[config.mk]
export PLATFORM = asap7
export DESIGN_NAME = uc_multiciclo
export DESIGN_NICKNAME = d
export VERILOG_FILES = /design/src/rtl/uc_pkg.sv /design/src/rtl/uc_decoder.sv /design/src/rtl/uc_multiciclo.sv
export SDC_FILE = /design/constraint.sdc
export NUM_CORES = 1
export LEC_CHECK = 0
export BUFFER_PORTS_ARGS = -buffer_cell BUFx2_ASAP7_75t_R
export CORE_ASPECT_RATIO = 1.1
export CORE_MARGIN = 1.2
export CORE_UTILIZATION = 50
export CORNER = BC
export DETAILED_ROUTE_END_ITERATION = 10
export GPL_TIMING_DRIVEN = 0
export PLACE_DENSITY = 0.79
export SLEW_MARGIN = 25
export SYNTH_ARGS = -nofsm -noshare
export SYNTH_HDL_FRONTEND = slang
export SYNTH_SLANG_ARGS = --single-unit
[constraint.sdc]
# times in ps, capacitances in fF
create_clock -name clk -period 221 [get_ports clk]
set_input_delay 0 -clock clk [delete_from_list [all_inputs] [get_ports clk]]
set_output_delay 0 -clock clk [all_outputs]
set_load 3 [all_outputs]
[src/rtl/uc_pkg.sv]
// uc_pkg: shared definitions for the multicycle control unit.
//   - Opcode-class constants, matched against Opcode[5:2].
//     ALU instructions are recognised by Opcode[5] alone.
//   - State enum of the control FSM.
//     The encoding is also visible on the top-level dbg_state port.
package uc_pkg;

  localparam logic [3:0] OPC_LI   = 4'b0000;
  localparam logic [3:0] OPC_J    = 4'b0001;
  localparam logic [3:0] OPC_JZ   = 4'b0010;
  localparam logic [3:0] OPC_JNZ  = 4'b0011;
  localparam logic [3:0] OPC_NOP  = 4'b0100;
  localparam logic [3:0] OPC_HALT = 4'b0101;
  // Class is ALU whenever Opcode[5] is set.
  localparam logic       OPC_ALU_BIT = 1'b1;

  typedef enum logic [1:0] {
    ST_IDLE  = 2'd0,
    ST_FETCH = 2'd1,
    ST_EXEC  = 2'd2,
    ST_HALT  = 2'd3
  } uc_state_e;

endpackage

[src/rtl/uc_decoder.sv]
// uc_decoder: combinational instruction decode.
//   Opcode     in  6 : instruction bits [15:10]
//   z          in  1 : registered zero flag (selects the conditional-jump outcome)
//   s_inc      out 1 : 1 = PC+1, 0 = jump address
//   s_inm      out 1 : 0 = immediate, 1 = ALU result
//   we3        out 1 : register-file write
//   wez        out 1 : zero-flag write
//   Op         out 3 : ALU operation (000 for every non-ALU opcode)
//   is_halt    out 1 : opcode is HALT
//   is_illegal out 1 : opcode is undefined (011x--)
// The outputs are not gated here. The top level masks them outside EXEC.
module uc_decoder
  import uc_pkg::*;
(
  input  logic [5:0] Opcode,
  input  logic       z,
  output logic       s_inc,
  output logic       s_inm,
  output logic       we3,
  output logic       wez,
  output logic [2:0] Op,
  output logic       is_halt,
  output logic       is_illegal
);

  always_comb begin
    s_inc      = 1'b1;
    s_inm      = 1'b0;
    we3        = 1'b0;
    wez        = 1'b0;
    Op         = 3'b000;
    is_halt    = 1'b0;
    is_illegal = 1'b0;
    if (Opcode[5] == OPC_ALU_BIT) begin
      Op    = Opcode[4:2];
      we3   = 1'b1;
      wez   = 1'b1;
      s_inm = 1'b1;
    end else begin
      case (Opcode[5:2])
        OPC_LI:   we3 = 1'b1;
        OPC_J:    s_inc = 1'b0;
        OPC_JZ:   s_inc = ~z;
        OPC_JNZ:  s_inc = z;
        OPC_NOP:  s_inc = 1'b1;
        OPC_HALT: is_halt = 1'b1;
        // 011x--: behaves as NOP, flagged for the sticky illegal bit
        default:  is_illegal = 1'b1;
      endcase
    end
  end

endmodule

[src/rtl/uc_multiciclo.sv]
// uc_multiciclo: multicycle control unit (FETCH + EXEC per instruction).
//   clk       in  1     : rising-edge clock
//   reset     in  1     : asynchronous, active-low
//   Opcode    in  6     : instruction bits [15:10]
//   z         in  1     : registered zero flag
//   run       in  1     : level, instructions execute back-to-back while high
//   step      in  1     : pulse, executes one instruction when seen in IDLE
//   s_inc/s_inm/we3/wez/Op : datapath controls, active only in EXEC
//   pc_en     out 1     : PC write enable (EXEC, except for HALT)
//   halted    out 1     : FSM is in HALT
//   illegal   out 1     : sticky, an undefined opcode was executed
//   retired   out CNT_W : completed EXEC cycles, wrapping
//   dbg_state out 2     : current FSM state (uc_state_e encoding)
//
// Run/step control: run and step are sampled only in IDLE, and run wins.
// A step start latches step mode, so the EXEC that follows returns to IDLE
// even if run rose in the meantime. run is re-examined at the end of each
// EXEC. Dropping it mid-instruction lets that instruction finish, and the
// FSM then goes to IDLE.
module uc_multiciclo
  import uc_pkg::*;
#(
  parameter int CNT_W = 16
) (
  input  logic             clk,
  input  logic             reset,
  input  logic [5:0]       Opcode,
  input  logic             z,
  input  logic             run,
  input  logic             step,
  output logic             s_inc,
  output logic             s_inm,
  output logic             we3,
  output logic             wez,
  output logic [2:0]       Op,
  output logic             pc_en,
  output logic             halted,
  output logic             illegal,
  output logic [CNT_W-1:0] retired,
  output logic [1:0]       dbg_state
);

  uc_state_e        state_q, state_d;
  logic             step_mode_q, step_mode_d;
  logic             illegal_q;
  logic [CNT_W-1:0] retired_q;

  logic       dec_s_inc, dec_s_inm, dec_we3, dec_wez;
  logic [2:0] dec_op;
  logic       dec_halt, dec_illegal;
  logic       in_exec;

  uc_decoder u_dec (
    .Opcode     (Opcode),
    .z          (z),
    .s_inc      (dec_s_inc),
    .s_inm      (dec_s_inm),
    .we3        (dec_we3),
    .wez        (dec_wez),
    .Op         (dec_op),
    .is_halt    (dec_halt),
    .is_illegal (dec_illegal)
  );

  // Derived from the asynchronously reset state register, so asserting
  // reset drops every enable without waiting for a clock edge.
  assign in_exec = (state_q == ST_EXEC);

  always_comb begin
    state_d     = state_q;
    step_mode_d = step_mode_q;
    case (state_q)
      ST_IDLE: begin
        if (run) begin
          state_d     = ST_FETCH;
          step_mode_d = 1'b0;
        end else if (step) begin
          state_d     = ST_FETCH;
          step_mode_d = 1'b1;
        end
      end
      ST_FETCH: state_d = ST_EXEC;
      ST_EXEC: begin
        if (dec_halt)                 state_d = ST_HALT;
        else if (run && !step_mode_q) state_d = ST_FETCH;
        else                          state_d = ST_IDLE;
      end
      ST_HALT: state_d = ST_HALT;
      default: state_d = ST_IDLE;
    endcase
  end

  always_ff @(posedge clk or negedge reset) begin
    if (!reset) begin
      state_q     <= ST_IDLE;
      step_mode_q <= 1'b0;
      illegal_q   <= 1'b0;
      retired_q   <= '0;
    end else begin
      state_q     <= state_d;
      step_mode_q <= step_mode_d;
      if (in_exec && dec_illegal) illegal_q <= 1'b1;
      if (in_exec)                retired_q <= retired_q + CNT_W'(1);
    end
  end

  // Outside EXEC, the idle values are s_inc=1 and everything else 0.
  assign s_inc     = in_exec ? dec_s_inc : 1'b1;
  assign s_inm     = in_exec & dec_s_inm;
  assign we3       = in_exec & dec_we3;
  assign wez       = in_exec & dec_wez;
  assign Op        = in_exec ? dec_op : 3'b000;
  assign pc_en     = in_exec & ~dec_halt;
  assign halted    = (state_q == ST_HALT);
  assign illegal   = illegal_q;
  assign retired   = retired_q;
  assign dbg_state = state_q;

endmodule
==> impl_metrics.toml, run 1 <==
[timing]
finalWorstPathRequiredPeriod_ps = 191
final_critical_path_setup_slack_ps = 29.9
final-hold-violation-count = 0
clock_skew_ps = 3.15
final_min_period_over_clock_period_pct = 86.5
max_slew.worst_pin.slew_ps = 63.6
final_layout_setup_total_negative_slack_ps = 0
setup-violations-final = 0
timing_max_transition_violations_final = 0
worst_hold_slack_ps = 1.18
fmax_mhz = 5230
max_slew_margin_pct = 80.1
grt_setup_unrepaired = "no"

[pwr]
p_per_area_mw_per_mm2 = 8120
maximum_vdd_ir_drop_mv = 4.54
leakage_nw = 12.1
finalPower_uw = 178

[floorplanning]
fp.dieW_um = 7.80
die_h_um = 8.34
initial_core_util_pct = 52.9
fp.dieArea_um2 = 65.0
placement_rows = 21
fp.coreArea_um2 = 30.3
i_o_pin_count = 39

[cts]
cts-root-to-sink-buffers = 2
clock_tree.root_cell = "BUFx2_ASAP7_75t_R"
h-tree-depth = 1
numClockSinks = 20
clock_latency_ps = 35
ctsResizeCount = 0
cts_setup_buffers = 0
post_cts_hold_buffer_count = 12
worst_setup_hold_path_clk_slew_ps = 26
cts_inserted_buffers = 3
cts_tree = "built"

[placed_design]
preCtsSetupSlack_ps = 35.6
gp_routability_congestion = 0.501
standard_cell_area_after_detailed_placement_um2 = 20.7
numPortBuffers = 36
place_hpwl_um = 233

[synthesis]
synth.cell_area_um2 = 16.0
post_synth.cell_area_avg_um2 = 0.144
yosys_most_used_dff = "DFFASRHQNx1_ASAP7_75t_R"
synth.yosys.seq_area_share_pct = 47.3
synthDominantCellAreaShare_pct = 47.3
ys_ff_latch = 20
yosysUniqueCellTypes = 20
synth_area_leaders = "DFFASRHQNx1_ASAP7_75t_R, XNOR2x1_ASAP7_75t_R, XNOR2x2_ASAP7_75t_R, INVx1_ASAP7_75t_R, OR4x1_ASAP7_75t_R"
synth_top_area_cell = "DFFASRHQNx1_ASAP7_75t_R"
synthesis.yosys.warnings = 1
synth-async-reset-ratio_pct = 100
synth_most_common_cell = "INVx1_ASAP7_75t_R"
syn-instance-count = 111
cell_types_with_the_highest_counts_after_synthesis = "INVx1_ASAP7_75t_R, DFFASRHQNx1_ASAP7_75t_R, OR4x1_ASAP7_75t_R"

[critical_path]
crit_required_ps = 242
reg2reg_depth = 5
critical_path.endpoint_type = "register"
cp_data_arrival_time_ps = 213
worstPathMaxFanout = 10
timing.setup.critical_path_class = "register to register"
start_kind = "register"

[route]
drc_errors = 0
drt.antenna.violating_nets = 0
wl_per_cell_um = 1.33
drt_wl_total_um = 299
via_count = 1184
dr.first_iter.drc_count = 34
drt_pre_antenna_iters = 2
drt-vias-per-instance = 5.29

[global_route]
grt_usage_pct = 6.27
remaining_global_route_overflow = 0
vias_in_the_first_global_route = 1225
grt_start_max_net_pins = 21
grt_first_pass_wirelength_um = 527

[cells_and_area]
ant_cells = 0
final_design_area_no_fill_um2 = 22.0
num-nets-final = 194
synthToLayoutAreaGrowth_pct = 37.1
share_of_post_route_cells_with_drive_strength_above_1_pct = 42.9

[hold_path]
holdCritPathClass = "input port to register"
timing.hold.worst_path_depth = 4

[job]
maxCapViolCount = 0

[outcome]
result_of_the_run = "completed"
==> registers in the layout, indices dropped and copies added (netlist names) <==
signal,count
retired,16
dbg_state,2
illegal,1
step_mode_q,1
==> per-stage QoR <==
stage,cells,util [%]
global route,224,72.5
global placement,208,68.3
detailed placement,208,68.3
CTS,224,72.5
finish,224,72.5
floorplan,130,-
==> layer usage <==
metal	routed length, um	track usage (%)	up-vias
M7	0	0	-
M6	0	0	0
M5	20	3.22	0
M4	38	3.49	21
M3	149	12.6	73
M2	91	11.6	635
M1	-	-	455
==> critical path, cell delays in order, from the launching register on <==
cell                     delay (ps)
DFFASRHQNx1_ASAP7_75t_R          57
OR4x1_ASAP7_75t_R                30
OR4x1_ASAP7_75t_R                32
BUFx6f_ASAP7_75t_R               18
OR4x1_ASAP7_75t_R                29
XNOR2x1_ASAP7_75t_R              10
==> area by class of cell <==
cell class                 instances  area, um^2
buffer                             5       0.452
clock buffer                       4       0.394
fill                             162        8.34
inverter                          25        1.12
multi-input combinational         60        6.82
sequential                        20        7.58
tap                               42        1.22
tie                               20       0.875
timing repair buffer              48        3.50
==> logic make-up after synthesis <==
logic type / synth area share, %
flops: 47.3
buf+inv: 9.83
simple gates: 21.7
other cells: 0.273
compound gates: 5.10
xor+xnor: 15.7
==> cell usage in the layout, fill, tap and decap left out <==
cell type and instances:
XNOR2x1_ASAP7_75t_R 8, OR4x1_ASAP7_75t_R 10, INVx1_ASAP7_75t_R 24, DFFASRHQNx1_ASAP7_75t_R 20, XNOR2x2_ASAP7_75t_R 7, BUFx3_ASAP7_75t_R 1, BUFx6f_ASAP7_75t_R 1, OAI21x1_ASAP7_75t_R 4
AO32x1_ASAP7_75t_R 2, AOI21x1_ASAP7_75t_R 1, AND3x1_ASAP7_75t_R 2, NOR2x1_ASAP7_75t_R 1, OR3x1_ASAP7_75t_R 9, TIEHIx1_ASAP7_75t_R 20, AND4x1_ASAP7_75t_R 1, BUFx8_ASAP7_75t_R 1
BUFx2_ASAP7_75t_R 54, INVx3_ASAP7_75t_R 1, AND2x2_ASAP7_75t_R 8, OR2x2_ASAP7_75t_R 5, NAND2x1_ASAP7_75t_R 2
==> power breakdown <==
| group | internal, mW | leakage [nW] | switching, mW |
|---|---|---|---|
| Clock | 0.0388 | 0.283 | 0.0431 |
| Combinational | 0.00704 | 9.72 | 0.0104 |
| Sequential | 0.0790 | 2.08 | 0 |
==> worst paths after layout <==
| check | startpoint | endpoint | slack, ps |
|---|---|---|---|
| hold reg to reg | retired[15] | retired[15] | 42 |
| max in group asynchronous | reset | retired[6] | 201 |
| setup / recovery | retired[2] | retired[10] | 30 |
| min in group asynchronous | reset | retired[15] | 4 |
| setup reg to reg | retired[2] | retired[10] | 30 |
| hold / removal | Opcode[3] | dbg_state[1] | 1 |
(Power assumes the default switching activity.)
==> run 2, diff against run 1 <==
--- a/config.mk
+++ b/config.mk
@@ -8,11 +8,10 @@
 export BUFFER_PORTS_ARGS = -buffer_cell BUFx2_ASAP7_75t_R
 export CORE_ASPECT_RATIO = 1.1
 export CORE_MARGIN = 1.2
-export CORE_UTILIZATION = 50
+export CORE_UTILIZATION = 30
 export CORNER = BC
 export DETAILED_ROUTE_END_ITERATION = 10
 export GPL_TIMING_DRIVEN = 0
-export PLACE_DENSITY = 0.79
 export SLEW_MARGIN = 25
 export SYNTH_ARGS = -nofsm -noshare
 export SYNTH_HDL_FRONTEND = slang
==> run 2 against run 1 <==
Fmax increased by 1.1%. Hold slack improved by 1.7 ps. Register-to-register slack improved by 2 ps. Clock power decreased by 2.9%. Flip-flop and latch count unchanged. Die area increased by 45%. First-iteration DRC count decreased by 74%. Via count decreased by 2.5%. Worst setup slack improved by 2.1 ps.
==> impl_metrics.toml, run 2 (synthesis results as in run 1) <==
[outcome]
result_of_the_run = "completed"

[global_route]
groute.layer.m4.usage_pct = 2.97
vias_in_the_first_global_route = 1148
grt.m2_usage_pct = 8.44
global_route.usage.m3_pct = 8.45
grt_first_pass_wirelength_um = 518
remaining_global_route_overflow = 0
globalRoute.busiestLayer = "M3"
grt_start_max_net_pins = 21
grt_usage_pct = 4.20

[critical_path]
cp_data_arrival_time_ps = 212
crit_path_frequent_cell = "OR4x1_ASAP7_75t_R"
crit_buf_inv = 1
critical-path-top-delay-family = "simple AND/OR/NAND/NOR gates"
worstPathMaxFanout = 10
start_kind = "register"
crit_required_ps = 245
timing.setup.critical_path_class = "register to register"
critical_path.max_stage_delay_ps = 57
crit_path_cell_trace = "OR4x1 > OR4x1 > BUFx6f > OR4x1 > XNOR2x1"
crit_slowest_cell = "DFFASRHQNx1_ASAP7_75t_R"
critical_path.endpoint_type = "register"

[cells_and_area]
num-nets-final = 194
register_area_um2 = 7.58
ant_cells = 0
fillerInstances = 258
multi_input_comb_area_um2 = 6.82
mostFrequentLayoutCell = "BUFx2_ASAP7_75t_R"
largest_register_ff_count = 16
final_design_area_no_fill_um2 = 22.3
finalNonFillerCells = 236
highest_count_cells_in_the_layout_ignoring_fill_and_taps = "BUFx2_ASAP7_75t_R, INVx1_ASAP7_75t_R, DFFASRHQNx1_ASAP7_75t_R, TIEHIx1_ASAP7_75t_R, OR4x1_ASAP7_75t_R"
synthToLayoutAreaGrowth_pct = 39.3
share_of_post_route_cells_with_drive_strength_above_1_pct = 42.9

[route]
dr.first_iter.drc_count = 9
drc_errors = 0
drt.antenna.violating_nets = 0
drt_wl_total_um = 303
drt-vias-per-instance = 4.89
wl_per_cell_um = 1.28
drt_pre_antenna_iters = 2
via_count = 1154

[timing]
max_slew.worst_pin.slew_ps = 66.3
timing_max_transition_violations_final = 0
fmax_mhz = 5290
final-hold-violation-count = 0
clock_skew_ps = 2.67
max_slew_margin_pct = 79.3
grt_setup_unrepaired = "no"
finalWorstPathRequiredPeriod_ps = 189
final_min_period_over_clock_period_pct = 85.5
final_layout_setup_total_negative_slack_ps = 0
setup-violations-final = 0

[cts]
worst_setup_hold_path_clk_slew_ps = 24
cts_tree = "built"
cts_setup_buffers = 0
numClockSinks = 20
cts-root-to-sink-buffers = 2
h-tree-depth = 1
clock_tree.root_cell = "BUFx2_ASAP7_75t_R"
clock_latency_ps = 34
cts_inserted_buffers = 3

[pwr]
leakage_nw = 12.1
p_per_area_mw_per_mm2 = 7880
finalPower_uw = 176
maximum_vdd_ir_drop_mv = 2.22
p_int_uw = 125
netSwitchingFraction_pct = 29.1
combinational_fraction_of_design_power_pct = 10.0
net-switching-power_uw = 51.2
seqPwrFrac_pct = 44.9
clock_network_power_share_pct = 45.1

[floorplanning]
fp.dieArea_um2 = 94.3
fp.coreArea_um2 = 50.4
initial_core_util_pct = 31.8
die_h_um = 10.1
fp.dieW_um = 9.37
i_o_pin_count = 39
placement_rows = 27

[placed_design]
place_inst = 220
standard_cell_area_after_detailed_placement_um2 = 21.1
place_hpwl_um = 244
gp_routability_congestion = 0.522
numPortBuffers = 36

[hold_path]
holdCritPathClass = "input port to register"

[job]
maxCapViolCount = 0
run 2: worst paths after layout:
check                           cells past startpoint         from            to  slack [ps]
worst max register to register                      5   retired[2]   retired[15]          32
worst min-delay path                                4    Opcode[3]  dbg_state[1]           3
worst max-delay path                                5   retired[2]   retired[15]          32
min in group asynchronous                           4        reset   retired[10]           5
worst min register to register                      2  retired[15]   retired[15]          42
max in group asynchronous                           4        reset  dbg_state[0]         199
run 2: layout make-up:
type                       count  share of cell area (%)
sequential                    20                    34.0
multi-input combinational     60                    30.6
timing repair buffer          48                    15.7
tap                           54                    7.05
inverter                      25                    5.03
tie                           20                    3.92
buffer                         5                    2.02
clock buffer                   4                    1.76
run 2: metrics by stage:
step           setup WS (ps)  utilization (%)  hold WS [ps]
3_3_place_gp            35.4             41.8          9.74
6_report                32.1             44.3          2.89
5_1_grt                 26.3             44.3          2.51
2_1_floorplan           42.2                -         -16.9
4_1_cts                 32.2             44.3          2.55
3_5_place_dp            34.7             41.8          9.78
run 2: power by group through the flow:
stage,clock network [mW],logic [mW],registers (mW)
after floorplan,0,0.00593,0.0818
after detailed placement,0,0.0138,0.0817
after CTS,0.0813,0.0174,0.0790
final,0.0795,0.0176,0.0790
after global placement,0,0.0136,0.0817
after global routing,0.0842,0.0188,0.0790
run 2: worst register-to-register path, stage delays in order (launching register included):
cell and delay (ps):
DFFASRHQNx1_ASAP7_75t_R 57, OR4x1_ASAP7_75t_R 31, OR4x1_ASAP7_75t_R 32, BUFx6f_ASAP7_75t_R 18, OR4x1_ASAP7_75t_R 31, XNOR2x1_ASAP7_75t_R 10
run 2: layer usage:
metal  wire, um  part of all wire (%)  up-vias
M3          142                    47       71
M7            0                     0        -
M6            0                     0        0
M1            -                     -      456
M4           41                    14       11
M5            5                   1.7        0
M2          114                    38      616
run 2: what timing repair did:
item | CTS | global route
resized for setup | 0 | 0
hold buffers | 12 | 0
endpoints found under the hold margin | 24 | 0
